## src/rtl/choice_pkg.sv

```systemverilog
`default_nettype none
// ============================================================================
// Module   : choice_pkg
// Purpose  : Shared types and defaults for the choice-predictor update path.
// Revision : 1.0  initial release
// ============================================================================
package choice_pkg;

  localparam int HIST_W_DEF = 12;
  localparam int DEPTH_DEF  = 8;
  localparam int CNT_W_DEF  = 16;

  // One in-flight prediction: history snapshot plus the three directions.
  typedef struct packed {
    logic [HIST_W_DEF-1:0] snap;
    logic                  taken;
    logic                  local_p;
    logic                  global_p;
  } inflight_t;

endpackage
`default_nettype wire

```

## src/rtl/choice_inflight_fifo.sv

```systemverilog
`default_nettype none
// ============================================================================
// Module   : choice_inflight_fifo
// Purpose  : DEPTH-entry FIFO of in-flight predictions with single-cycle clear.
// Revision : 1.0  initial release
// ============================================================================
module choice_inflight_fifo
  import choice_pkg::*;
#(
  parameter int DEPTH = DEPTH_DEF
) (
  input  logic                   clock,
  input  logic                   reset,
  input  logic                   push,
  input  logic                   pop,
  input  logic                   clear,
  input  inflight_t              din,
  output inflight_t              head,
  output logic                   full,
  output logic                   empty,
  output logic [$clog2(DEPTH):0] count
);

  localparam int c_ptr_w = $clog2(DEPTH);
  localparam logic [c_ptr_w:0] c_full = (c_ptr_w + 1)'(DEPTH);

  inflight_t            r_mem [DEPTH];
  logic [c_ptr_w-1:0]   r_wr_ptr;
  logic [c_ptr_w-1:0]   r_rd_ptr;
  logic [c_ptr_w:0]     r_count;
  logic                 w_push;
  logic                 w_pop;

  // Clear wins: an entry pushed in the clearing cycle is wrong-path.
  assign w_push = push & ~full & ~clear;
  assign w_pop  = pop & ~empty & ~clear;

  always_ff @(posedge clock) begin
    if (w_push) begin
      r_mem[r_wr_ptr] <= din;
    end
  end

  always_ff @(posedge clock or negedge reset) begin
    if (!reset) begin
      r_wr_ptr <= '0;
      r_rd_ptr <= '0;
      r_count  <= '0;
    end else if (clear) begin
      r_wr_ptr <= '0;
      r_rd_ptr <= '0;
      r_count  <= '0;
    end else begin
      if (w_push) r_wr_ptr <= r_wr_ptr + 1'b1;
      if (w_pop)  r_rd_ptr <= r_rd_ptr + 1'b1;
      case ({w_push, w_pop})
        2'b10:   r_count <= r_count + 1'b1;
        2'b01:   r_count <= r_count - 1'b1;
        default: r_count <= r_count;
      endcase
    end
  end

  assign head  = r_mem[r_rd_ptr];
  assign full  = (r_count == c_full);
  assign empty = (r_count == '0);
  assign count = r_count;

endmodule
`default_nettype wire

```

## src/rtl/choice_update_unit.sv

```systemverilog
`default_nettype none
// ============================================================================
// Module   : choice_update_unit
// Purpose  : Tracks in-flight predictions, owns speculative path history and
//            emits choice-table training writes at in-order resolution.
//            Optional counters enabled by CHOICE_UPD_STATS_EN.
// Revision : 1.0  initial release
// ============================================================================
module choice_update_unit
  import choice_pkg::*;
#(
  parameter int HIST_W = HIST_W_DEF,
  parameter int DEPTH  = DEPTH_DEF,
  parameter int CNT_W  = CNT_W_DEF
) (
  input  logic                   clock,
  input  logic                   reset,
  input  logic                   pred_valid,
  output logic                   pred_ready,
  input  logic                   pred_taken,
  input  logic                   pred_local,
  input  logic                   pred_global,
  output logic [HIST_W-1:0]      ghr_out,
  input  logic                   res_valid,
  input  logic                   res_taken,
  output logic                   upd_valid,
  output logic [HIST_W-1:0]      upd_index,
  output logic                   upd_choice,
  output logic                   flush,
  output logic [$clog2(DEPTH):0] occupancy,
  output logic                   res_err
`ifdef CHOICE_UPD_STATS_EN
  ,
  output logic [CNT_W-1:0]       stat_mispred,
  output logic [CNT_W-1:0]       stat_train
`endif
);

  logic [HIST_W-1:0]      r_ghr;
  logic                   r_upd_valid;
  logic [HIST_W-1:0]      r_upd_index;
  logic                   r_upd_choice;
  logic                   r_flush;
  logic                   r_res_err;

  inflight_t              w_din;
  inflight_t              w_head;
  logic                   w_full;
  logic                   w_empty;
  logic [$clog2(DEPTH):0] w_count;
  logic                   w_push;
  logic                   w_pop;
  logic                   w_mispred;
  logic                   w_train;

  // Ready depends only on registered occupancy, so a same-cycle pop never frees a slot.
  assign pred_ready = ~w_full;
  assign w_push     = pred_valid & ~w_full;
  assign w_pop      = res_valid & ~w_empty;
  assign w_mispred  = w_pop & (w_head.taken != res_taken);
  assign w_train    = w_pop & (w_head.local_p != w_head.global_p);

  always_comb begin
    w_din          = '0;
    w_din.snap     = r_ghr;
    w_din.taken    = pred_taken;
    w_din.local_p  = pred_local;
    w_din.global_p = pred_global;
  end

  choice_inflight_fifo #(
    .DEPTH (DEPTH)
  ) u_fifo (
    .clock (clock),
    .reset (reset),
    .push  (w_push),
    .pop   (w_pop),
    .clear (w_mispred),
    .din   (w_din),
    .head  (w_head),
    .full  (w_full),
    .empty (w_empty),
    .count (w_count)
  );

  always_ff @(posedge clock or negedge reset) begin
    if (!reset) begin
      r_ghr        <= '0;
      r_upd_valid  <= 1'b0;
      r_upd_index  <= '0;
      r_upd_choice <= 1'b0;
      r_flush      <= 1'b0;
      r_res_err    <= 1'b0;
    end else begin
      r_upd_valid <= w_train;
      if (w_train) begin
        r_upd_index  <= w_head.snap;
        r_upd_choice <= (w_head.global_p == res_taken);
      end
      r_flush <= w_mispred;
      if (res_valid && w_empty) begin
        r_res_err <= 1'b1;
      end
      // Restored history takes priority over a same-cycle wrong-path push.
      if (w_mispred) begin
        r_ghr <= {w_head.snap[HIST_W-2:0], res_taken};
      end else if (w_push) begin
        r_ghr <= {r_ghr[HIST_W-2:0], pred_taken};
      end
    end
  end

  assign ghr_out    = r_ghr;
  assign upd_valid  = r_upd_valid;
  assign upd_index  = r_upd_index;
  assign upd_choice = r_upd_choice;
  assign flush      = r_flush;
  assign occupancy  = w_count;
  assign res_err    = r_res_err;

`ifdef CHOICE_UPD_STATS_EN
  logic [CNT_W-1:0] r_stat_mispred;
  logic [CNT_W-1:0] r_stat_train;

  always_ff @(posedge clock or negedge reset) begin
    if (!reset) begin
      r_stat_mispred <= '0;
      r_stat_train   <= '0;
    end else begin
      if (w_mispred && (r_stat_mispred != '1)) r_stat_mispred <= r_stat_mispred + 1'b1;
      if (w_train && (r_stat_train != '1))     r_stat_train   <= r_stat_train + 1'b1;
    end
  end

  assign stat_mispred = r_stat_mispred;
  assign stat_train   = r_stat_train;
`endif

endmodule
`default_nettype wire
```

## config.mk

```make
export PLATFORM = asap7
export DESIGN_NAME = choice_update_unit
export DESIGN_NICKNAME = d
export VERILOG_FILES = /design/src/rtl/choice_pkg.sv /design/src/rtl/choice_inflight_fifo.sv /design/src/rtl/choice_update_unit.sv
export SDC_FILE = /design/constraint.sdc
export NUM_CORES = 1
export LEC_CHECK = 0
export ABC_CLOCK_PERIOD_IN_PS = 520
export BUFFER_PORTS_ARGS = -buffer_cell BUFx3_ASAP7_75t_R
export CAP_MARGIN = 20
export CORE_ASPECT_RATIO = 0.7
export CORE_UTILIZATION = 54
export CORNER = TC
export DETAILED_ROUTE_END_ITERATION = 16
export PLACE_DENSITY = 0.8
export SLEW_MARGIN = 0
export SYNTH_ARGS = -nofsm -noshare
export SYNTH_HDL_FRONTEND = slang
export SYNTH_SLANG_ARGS = --single-unit
```

## constraint.sdc

```tcl
# times in ps, capacitances in fF
create_clock -name clock -period 520 [get_ports clock]
set_clock_uncertainty 20 [all_clocks]
set_input_delay 78 -clock clock [delete_from_list [all_inputs] [get_ports clock]]
set_output_delay 78 -clock clock [all_outputs]
set_load 2 [all_outputs]
```

== After elaboration in Yosys (flattened, before gate mapping) ==
Memories as Yosys holds them, arrays and structs flattened.
Cells that the tools add are included.

* Register bits after elaboration: 38
* RAM bits: 120
* Bits of input ports: 8
* Output and inout bits: 33
* Memories kept: 1

{| class="wikitable"
|+ Memories
! name !! depth !! bits a word !! read ports !! clocked after memory_dff !! write ports !! line !! text
|-
| u_fifo.r_mem || 8 || 15 || 1 || 0 || 1 || choice_inflight_fifo.sv:27 || <nowiki>inflight_t r_mem [DEPTH];</nowiki>
|}

* Add/sub/neg operators: 4
* Eq/ne operators: 6
* Mux-type cells: 10
* Bitwise logic cells: 11
* Reduce and logical (&&, ||, !) cells: 6

{| class="wikitable"
|+ Operators with widths
! cell !! count
|-
| 12-bit 2-to-1 mux || 2
|-
| 3-bit 2-to-1 mux || 4
|-
| 1-bit AND || 8
|-
| 4-bit case mux with 2 select lines || 1
|-
| 3-bit by 1-bit adder with 3-bit output, second input constant || 2
|-
| 2-bit nonzero test || 3
|-
| 4-bit by 1-bit adder with 4-bit output, second input constant || 1
|-
| 4-bit equality test, second input constant || 1
|-
| 4-bit zero test || 1
|-
| 4-bit 2-to-1 mux || 1
|-
| 4-bit by 1-bit subtractor with 4-bit output, second input constant || 1
|-
| 1-bit NOT || 3
|-
| 3-bit nonzero test || 1
|-
| 2-bit by 1-bit equality test with 1-bit output, second input constant || 1
|-
| 2-bit equality test, second input constant || 1
|-
| 1-bit 2-to-1 mux || 2
|-
| 1-bit != test || 2
|-
| 1-bit equality test || 1
|-
| 1-bit logical AND || 1
|}

== Logic depth before layout (Yosys ltp) ==
Gate-level depths: netlist of run 1.

* Depth after elaboration: 9
* Depth in mapped cells: 12
* Gate-level depth less buffers: 11

== Hierarchy ==
Synthesis of run 1 repeated with hierarchy kept, for this count alone.

* Cells, all modules: 969
* Area, all modules: 122.166 um2

{| class="wikitable"
|+ By module, submodules not included
! module !! times used !! cells each !! area an instance (um2)
|-
| choice_inflight_fifo || 1 || 809 || 99.144
|-
| choice_update_unit || 1 || 160 || 23.022
|}

== Least setup slack after synthesis of run 1 ==
OpenSTA, ideal clock, no wires.

* Path type: register -> register
* Start point: reg u_fifo.r_rd_ptr[2]
* End point: reg u_fifo.r_count[2], in the netlist u_fifo.count[2]
* Setup time: 18.8 ps
* Arrival: 362.4 ps
* Data required time: 481.2 ps
* Slack: 118.9 ps
* Cell stages (with the launch flop): 12
* Buffers on the path: 0
* Clock period less this slack: 401.1 ps
* Cells stage by stage: DFFASRHQNx1 -> AND2x4 -> OA211x2 -> AOI21x1 -> NAND2x1 -> XNOR2x2 -> AND3x1 -> FAx1 -> OR3x1 -> OA21x2 -> XNOR2x2 -> AND2x2

* Word-level cells in the longest chain between the ends: 8
* Elaborated cells on any way between the ends: 11
* Those cells by class: 3 x eq/ne; 2 x mux; 4 x bitwise; 1 x reduce/logical; 1 x memory

{| class="wikitable"
|+ Ends and longest elaborated chain
! what !! line !! text
|-
| start, declared || choice_inflight_fifo.sv:29 || <nowiki>logic [c_ptr_w-1:0] r_rd_ptr;</nowiki>
|-
| start signal, assigned || choice_inflight_fifo.sv:55 || <nowiki>if (w_pop) r_rd_ptr <= r_rd_ptr + 1'b1;</nowiki>
|-
| memory 8 x 15 bit * || n/a ||
|-
| 1-bit != test * || choice_update_unit.sv:60 || <nowiki>assign w_mispred = w_pop & (w_head.taken != res_taken);</nowiki>
|-
| 1-bit AND * || choice_update_unit.sv:60 ||
|-
| 1-bit NOT || choice_inflight_fifo.sv:35, choice_inflight_fifo.sv:36 ||
|-
| 1-bit AND (on tied branches) || choice_inflight_fifo.sv:36, choice_inflight_fifo.sv:35 ||
|-
| 2-bit by 1-bit equality test with 1-bit output or 2-bit equality test (tied branches) || choice_inflight_fifo.sv:56 || <nowiki>case ({w_push, w_pop})</nowiki>
|-
| 4-bit case mux with 2 select lines || choice_inflight_fifo.sv:56 ||
|-
| 4-bit 2-to-1 mux || choice_inflight_fifo.sv:49 || <nowiki>end else if (clear) begin</nowiki>
|-
| end signal, assigned || choice_inflight_fifo.sv:57 || <nowiki>2'b10: r_count <= r_count + 1'b1;</nowiki>
|-
| end signal, assigned || choice_inflight_fifo.sv:58 || <nowiki>2'b01: r_count <= r_count - 1'b1;</nowiki>
|-
| end signal, assigned || choice_inflight_fifo.sv:59 || <nowiki>default: r_count <= r_count;</nowiki>
|-
| end, declared || choice_inflight_fifo.sv:30 || <nowiki>logic [c_ptr_w:0] r_count;</nowiki>
|}

Mark *: on every way between the ends. The rest lies on a longest branch, timed or not.
A chain may end at the register's enable or synchronous reset.

== Worst setup path after layout of run 1 ==
* Start point: reg u_fifo.r_rd_ptr[0]
* End point: mem u_fifo.r_mem[5][0] (netlist name)

* Word-level cells in the longest chain between the ends: 7

{| class="wikitable"
|+ Ends and longest elaborated chain
! what !! line !! text
|-
| memory 8 x 15 bit || n/a ||
|-
| 1-bit != test || choice_update_unit.sv:60 ||
|-
| 1-bit AND || choice_update_unit.sv:60 ||
|-
| 1-bit NOT || choice_inflight_fifo.sv:35 || <nowiki>assign w_push = push & ~full & ~clear;</nowiki>
|-
| 1-bit AND || choice_inflight_fifo.sv:35 ||
|-
| 1-bit 2-to-1 mux || choice_inflight_fifo.sv:39 || <nowiki>if (w_push) begin</nowiki>
|-
| 1-bit 2-to-1 mux (not written as such) || choice_inflight_fifo.sv:40 || <nowiki>r_mem[r_wr_ptr] <= din;</nowiki>
|-
| end, declared || choice_inflight_fifo.sv:27 ||
|}

Every way passes these cells.

==> impl_results.md, run 1 <==
- Final net count: 941
- CTS HTree Levels: 4
- F_max: 2230 MHz
- Mean area per synthesized cell: around 0.13 µm²
- Reg-to-Reg Start: u_fifo.r_rd_ptr[0]
- Kind of launch point of the worst setup path: flip-flop
- Number of placement rows: between 40 and 50
- Setup Fix Bufs, Post-CTS: 0
- Vias in the first global route: 6598
- Overall overflow remaining after global route: 0
- Type of the setup path with the least slack: reg -> reg
- Worst setup startpoint: u_fifo.r_rd_ptr[0]
- Cell accounting for the most synthesized area: DFFHQNx1_ASAP7_75t_R
- Detail-routed via count per cell: 7.30
- Power density of the placed cells: 17500 mW/mm²
- Sequential share of the synthesized area: ~44%
- Part of the cycle the worst path needs: between 80% and 90%
- Count of placed standard cells including taps: approximately 1000
- Count of cells along the worst register-to-register path: 7
- Total M4 wirelength after detailed routing: approximately 310 µm
- I/O pin count: 41
- Post-CTS sizing: 0
- Detailed-route wire length: 2.15 mm
- Number of buffers on the longest clock path: 2
- Final setup violation count: 0
- Pin slew with the least headroom to its limit: 166 ps
- Area added between synthesis and finish: 8.81%
- CTS hold repair buffers: 1
- Number of clock sinks seen by CTS: 158
- Final setup margin: around 71 ps
- Clock insertion delay at the later pin of the skew report: 87 ps
- M2 wire length: 931 µm
- Period minus WS final: 449 ps
- Most frequent cells in the layout: DFFHQNx1_ASAP7_75t_R (120), AND2x2_ASAP7_75t_R (114), INVx1_ASAP7_75t_R (103)
- Worst max-slew margin expressed relative to the limit: a little under half
- Post-synthesis instance area: 113 µm²
- TritonCTS buffer count: 17
- Gpl congestion: 0.577
- CP max-delay cell: DFFASRHQNx1_ASAP7_75t_R
- Overall track demand over capacity in global routing: 9.97%
- DR top layer: M5
- Crit-path max FO: 16
- Outcome: completed
- Drc violations: 0
- Kind of end point of the critical path: flip-flop
- Overall die height: between 10 and 15 µm
- CTS tree: done
- Number of instances in the synthesized netlist: 881
- Non-filler cells, final: 1033
- Detailed Route Iter0 Violations: 210
- M3 routed wirelength: 886 µm
- Count of final hold-check violations: 0
- Total Die Area: 273 µm²
- Count of different cell masters after synthesis: 30
- Antenna diodes: 0
- Flop and latch count out of synthesis: 158
- Setup WS pre-CTS: 80.2 ps
- CP required: roughly 570 ps
- Number of violations of the max-capacitance limit: 0
- Number of detailed-route iterations in the first pass: 4
- Data arrival time at the worst-slack endpoint: 499 ps
- Width of the die: a little under 20 µm
- Share of final-layout standard cells stronger than drive strength 1: 34.0%
- Commonest non-fill, non-tap cell in the layout: DFFHQNx1_ASAP7_75t_R
- Area share of the largest cell type after synthesis: 30.8%
- Count of buffers from port buffering: 40
- Worst r2r dst: u_fifo.r_mem[5][0]
- Biggest area contributors in the synthesized netlist: DFFHQNx1_ASAP7_75t_R (31%), DFFASRHQNx1_ASAP7_75t_R (13%), AND2x2_ASAP7_75t_R (8.8%), AOI21x1_ASAP7_75t_R (8.5%), NAND2x1_ASAP7_75t_R (6.7%)
- Type of the tightest min-delay check: in -> reg
- Post-route setup TNS: 0 ps
- Slack of the worst reg-to-reg path: 71 ps
- Clock transition time at the flip-flop clock pins of the worst setup and hold paths: 17 ps
- Initial core utilization: between 50% and 60%
- Final max-slew violation count: 0
- Detail Route Antenna Nets: 0
- Setup repair after global routing missed its margin: false
- Largest net degree at the start of global routing: 60
- Area of the core: 205 µm²
- Biggest cell delay along the critical path: between 100 and 150 ps
- Average wire per cell in the routed design: between 2 and 2.5 µm
- Static leakage power: 104 nW
- Vias: ~7500
- Placed wire-length estimate: 1.51 mm
- Number of warnings issued by yosys: 1
- Maximum VDD drop: 5.45 mV
- Clock tree root driver cell: BUFx4_ASAP7_75t_R
- First-pass GRT wire length: 3.41 mm
- Critical path, cell by cell: NAND2x1 -> OA211x2 -> AOI21x1 -> AO21x1 -> AND2x4 -> NAND2x1 -> AO21x1
- Endpoint of the most critical setup path: u_fifo.r_mem[5][0]
==> power by group <==
| group | total [W] | leakage [nW] | internal (W) | switching (W) |
|---|---|---|---|---|
| Combinational | 0.00101 | 62.5 | 0.000511 | 0.000499 |
| Clock | 0.000320 | 7.22 | 0.000160 | 0.000160 |
| Sequential | 0.000830 | 34.0 | 0.000664 | 0.000165 |
==> Yosys cell counts (all sizes together) <==
| cell type | count |
|---|---|
| OR5 | 1 |
| AND3 | 24 |
| NAND2 | 87 |
| AOI21 | 83 |
| AND4 | 8 |
| NOR2 | 28 |
| OA21 | 57 |
| XNOR2 | 7 |
| AO21 | 82 |
| OAI21 | 1 |
| DFFASRHQN | 38 |
| DFFHQN | 120 |
| INV | 105 |
| AO22 | 2 |
| OR3 | 6 |
| TIEHI | 1 |
| NAND3 | 2 |
| OR2 | 2 |
| FA | 1 |
| AOI211 | 1 |
| AND2 | 116 |
| OA211 | 45 |
| BUF | 64 |
==> stage by stage <==
step                area [µm²]  power (W)  hold slack (ps)  util (%)
floorplan                  115    0.00171             30.1         -
global placement           117    0.00183             31.0      57.1
detailed placement         117    0.00184             31.6      57.1
CTS                        123    0.00216            0.121      60.0
global route               123    0.00223             1.34      60.2
finish                     123    0.00216             4.11      60.2
==> per-layer routing <==
| metal | GRT usage, % | vias to the layer above |
|---|---|---|
| M1 | - | 2916 |
| M6 | 0 | 0 |
| M4 | 3.34 | 33 |
| M7 | 0 | - |
| M5 | 1.80 | 0 |
| M3 | 16.5 | 546 |
| M2 | 27.5 | 4046 |
==> cells by family after synthesis <==
family / after synthesis / synth area share [%]
flip-flops: 158 / 43.5
adder cells (fa/ha/maj): 1 / 0.180
AND/OR/NAND/NOR: 274 / 21.5
other: 1 / 0.0385
AO/OA/AOI/OAI: 271 / 25.1
buffers and inverters: 169 / 8.68
XOR/XNOR: 7 / 0.989
==> worst max-delay path: cells and delay by family (launching register included) <==
kind,cells,cell delay [ps]
and+or+nand+nor,3,155
AOI/OAI and AO/OA,4,135
DFF,1,110
==> layout make-up <==
class	count	area [µm²]
repair buffers	59	5.10
multi-input cells	553	54.2
well taps	88	2.57
flip-flops and latches	158	49.4
fillers	1057	81.8
tie cells	38	1.66
inverters	105	4.67
clock inverters	14	2.33
clock buffers	18	3.57
==> flip-flops by register name (all words and copies together) (netlist names) <==
register         flops
u_fifo.r_mem       120
ghr_out             12
upd_index           12
u_fifo.count         4
u_fifo.r_rd_ptr      3
u_fifo.r_wr_ptr      3
flush                1
res_err              1
upd_choice           1
upd_valid            1
==> how the worst min path moves through the flow <==
stage                  startpoint            endpoint  depth (start not counted)
3_3_place_gp   u_fifo.r_mem[2][4]  u_fifo.r_mem[2][4]                          1
2_1_floorplan  u_fifo.r_mem[2][6]  u_fifo.r_mem[2][6]                          1
6_report               pred_taken  u_fifo.r_mem[2][2]                          2
5_1_grt                pred_taken  u_fifo.r_mem[2][2]                          2
3_5_place_dp   u_fifo.r_mem[5][4]  u_fifo.r_mem[5][4]                          1
4_1_cts               pred_global  u_fifo.r_mem[2][0]                          2
Note: power is estimated with default switching activity, not from simulation.
==> run 2, diff against run 1 <==
BUFFER_PORTS_ARGS = -buffer_cell BUFx2_ASAP7_75t_R   (was -buffer_cell BUFx3_ASAP7_75t_R)
==> run 2 against run 1 <==
Register-to-register slack better by 8 ps. Highest routed layer unchanged. Final cell count fell by 0.29%. Sequential power about the same. Combinational power hardly changed. Worst hold slack better by 5.1 ps. Critical endpoint is now u_fifo.count[2]. Global-route usage decreased by 0.11 points. Critical path depth is 4 higher. Sequential share of layout area is 0.39 points higher.
==> impl_results.md, run 2 (synthesis gave the netlist of run 1 again) <==
- Gpl congestion: 0.571
- Kind of launch point of the worst setup path: flip-flop
- Vias: ~7400
- Static leakage power: 102 nW
- Final setup margin: 79.0 ps
- Initial core utilization: 55.3%
- Crit-path max FO: 15
- M3 routed wirelength: 885 µm
- Data arrival time at the worst-slack endpoint: a little under 500 ps
- Slack of the worst reg-to-reg path: 79 ps
- Count of buffers from port buffering: 40
- Count of cells along the worst register-to-register path: 11
- Most frequent cells in the layout: DFFHQNx1_ASAP7_75t_R (120), AND2x2_ASAP7_75t_R (114), INVx1_ASAP7_75t_R (103)
- Number of placement rows: between 40 and 50
- Setup repair after global routing missed its margin: false
- Final net count: 938
- Placed wire-length estimate: 1.49 mm
- Total Die Area: 273 µm²
- Commonest non-fill, non-tap cell in the layout: DFFHQNx1_ASAP7_75t_R
- Period minus WS final: between 400 and 500 ps
- F_max: 2270 MHz
- Proportion of power drawn by flip-flops and latches: 38.9%
- WHS Endpoint: u_fifo.r_mem[2][2]
- Antenna diodes: 0
- Worst max-slew margin expressed relative to the limit: 45.1%
- TritonCTS buffer count: 17
- CTS HTree Levels: 4
- Part of the cycle the worst path needs: 84.8%
- Switching fraction of total power: 38.2%
- CP required: between 500 and 600 ps
- Overall die height: 14.1 µm
- CTS tree: done
- Number of clock sinks seen by CTS: between 150 and 200
- Power density of the placed cells: 17400 mW/mm²
- Clock insertion delay at the later pin of the skew report: 87 ps
- Switching power summed over all nets: 0.000816 W
- Area of the core: around 210 µm²
- Register with the highest flop count: u_fifo.r_mem
- Width of the die: around 19 µm
- First-pass GRT wire length: 3.34 mm
- Share of final-layout standard cells stronger than drive strength 1: 33.8%
- M2 wire length: 963 µm
- Overall overflow remaining after global route: 0
- Type of the setup path with the least slack: reg -> reg
- I/O pin count: 41
- Reg-to-Reg Start: u_fifo.r_rd_ptr[0]
- Pin slew with the least headroom to its limit: 176 ps
- Average wire per cell in the routed design: 2.09 µm
- P_int: 0.00132 W
- Detailed Route Iter0 Violations: between 150 and 200
- Flip-flop count of the largest register, all copies and words added: 120
- Worst hold-check slack: ~9.2 ps
- Detailed-route wire length: 2.15 mm
- Detail-routed via count per cell: approximately 7.2
- Post-CTS sizing: 0
- Clock tree root driver cell: BUFx4_ASAP7_75t_R
- Maximum VDD drop: 4.25 mV
- Cells on Worst Hold Path: 2
- Vias in the first global route: 6312
- Drc violations: 0
- Detail Route Antenna Nets: 0
- Outcome: completed
- Launch point of the worst hold path: pred_taken
- Type of the tightest min-delay check: in -> reg
- Clock transition time at the flip-flop clock pins of the worst setup and hold paths: ~17 ps
- Kind of end point of the critical path: flip-flop
- Number of detailed-route iterations in the first pass: 4
- Final max-slew violation count: 0
- Overall track demand over capacity in global routing: 9.86%
- Area added between synthesis and finish: 7.77%
- Total M4 wirelength after detailed routing: 279 µm
- Number of violations of the max-capacitance limit: 0
- Largest net degree at the start of global routing: slightly below 70
- Final setup violation count: 0
- Count of final hold-check violations: 0
- Combinational power share: 46.6%
- Share of total power in the clock network: 14.5%
- Worst r2r dst: u_fifo.count[2]
- Core utilization of the finished layout: 59.6%
- Post-route setup TNS: 0 ps
- Setup WS pre-CTS: 85.8 ps
- Number of buffers on the longest clock path: 2
[run 2: layer usage]
layer  share of wire [%]  vias up  GRT usage [%]
M1                     -     2910              -
M2                    45     3994           27.6
M3                    41      493           16.2
M4                    13       30           2.87
M5                   1.2        0           1.91
M6                     0        0              0
M7                     0        -              0
[run 2: critical path: stages (launching register included)]
cell and delay [ps]:
DFFASRHQNx1_ASAP7_75t_R 111, NAND2x1_ASAP7_75t_R 16, OA211x2_ASAP7_75t_R 41, AOI21x1_ASAP7_75t_R 24, NAND2x1_ASAP7_75t_R 13, XNOR2x2_ASAP7_75t_R 37
AND3x1_ASAP7_75t_R 32, FAx1_ASAP7_75t_R 26, OR3x1_ASAP7_75t_R 34, OA21x2_ASAP7_75t_R 18, XNOR2x2_ASAP7_75t_R 28, AND2x2_ASAP7_75t_R 19
[run 2: power groups by stage]
stage / Sequential, W / Clock, W / Combinational [W]
6_report: 0.000831 / 0.000309 / 0.000994
5_1_grt: 0.000840 / 0.000322 / 0.00104
4_1_cts: 0.000829 / 0.000311 / 0.000991
3_5_place_dp: 0.000841 / 0 / 0.000988
3_3_place_gp: 0.000840 / 0 / 0.000977
2_1_floorplan: 0.000772 / 0 / 0.000942
[run 2: layout make-up]
| type | instances | area, µm² |
|---|---|---|
| Fill cell | 1061 | 83.0 |
| Multi-Input combinational cell | 553 | 54.2 |
| Sequential cell | 158 | 49.4 |
| Inverter | 105 | 4.67 |
| Timing Repair Buffer | 56 | 4.33 |
| Clock buffer | 18 | 3.54 |
| Tap cell | 88 | 2.57 |
| Clock inverter | 14 | 1.95 |
| Tie cell | 38 | 1.66 |
[run 2: how the worst max path moves through the flow]
stage,cells after the start,slack [ps],startpoint,to
floorplan,11,119,u_fifo.r_rd_ptr[2],u_fifo.count[2]
global placement,11,92,u_fifo.r_rd_ptr[0],u_fifo.count[2]
detailed placement,11,86,u_fifo.r_rd_ptr[0],u_fifo.count[2]
CTS,11,81,u_fifo.r_rd_ptr[0],u_fifo.count[2]
global route,11,67,u_fifo.r_rd_ptr[0],u_fifo.count[2]
finish,11,79,u_fifo.r_rd_ptr[0],u_fifo.count[2]
[run 2: repair_timing]
action,4_1_cts,5_1_grt
hold endpoints to repair,0,13
setup buffers,0,0
hold buffers,0,3
[run 2: metrics by stage]
stage | area (µm²) | total power, W | instances
final | 122 | 0.00213 | 1030
after global routing | 122 | 0.00221 | 1030
after CTS | 122 | 0.00213 | 1027
after detailed placement | 117 | 0.00183 | 995
after global placement | 117 | 0.00182 | 995
after floorplan | 115 | 0.00171 | 918
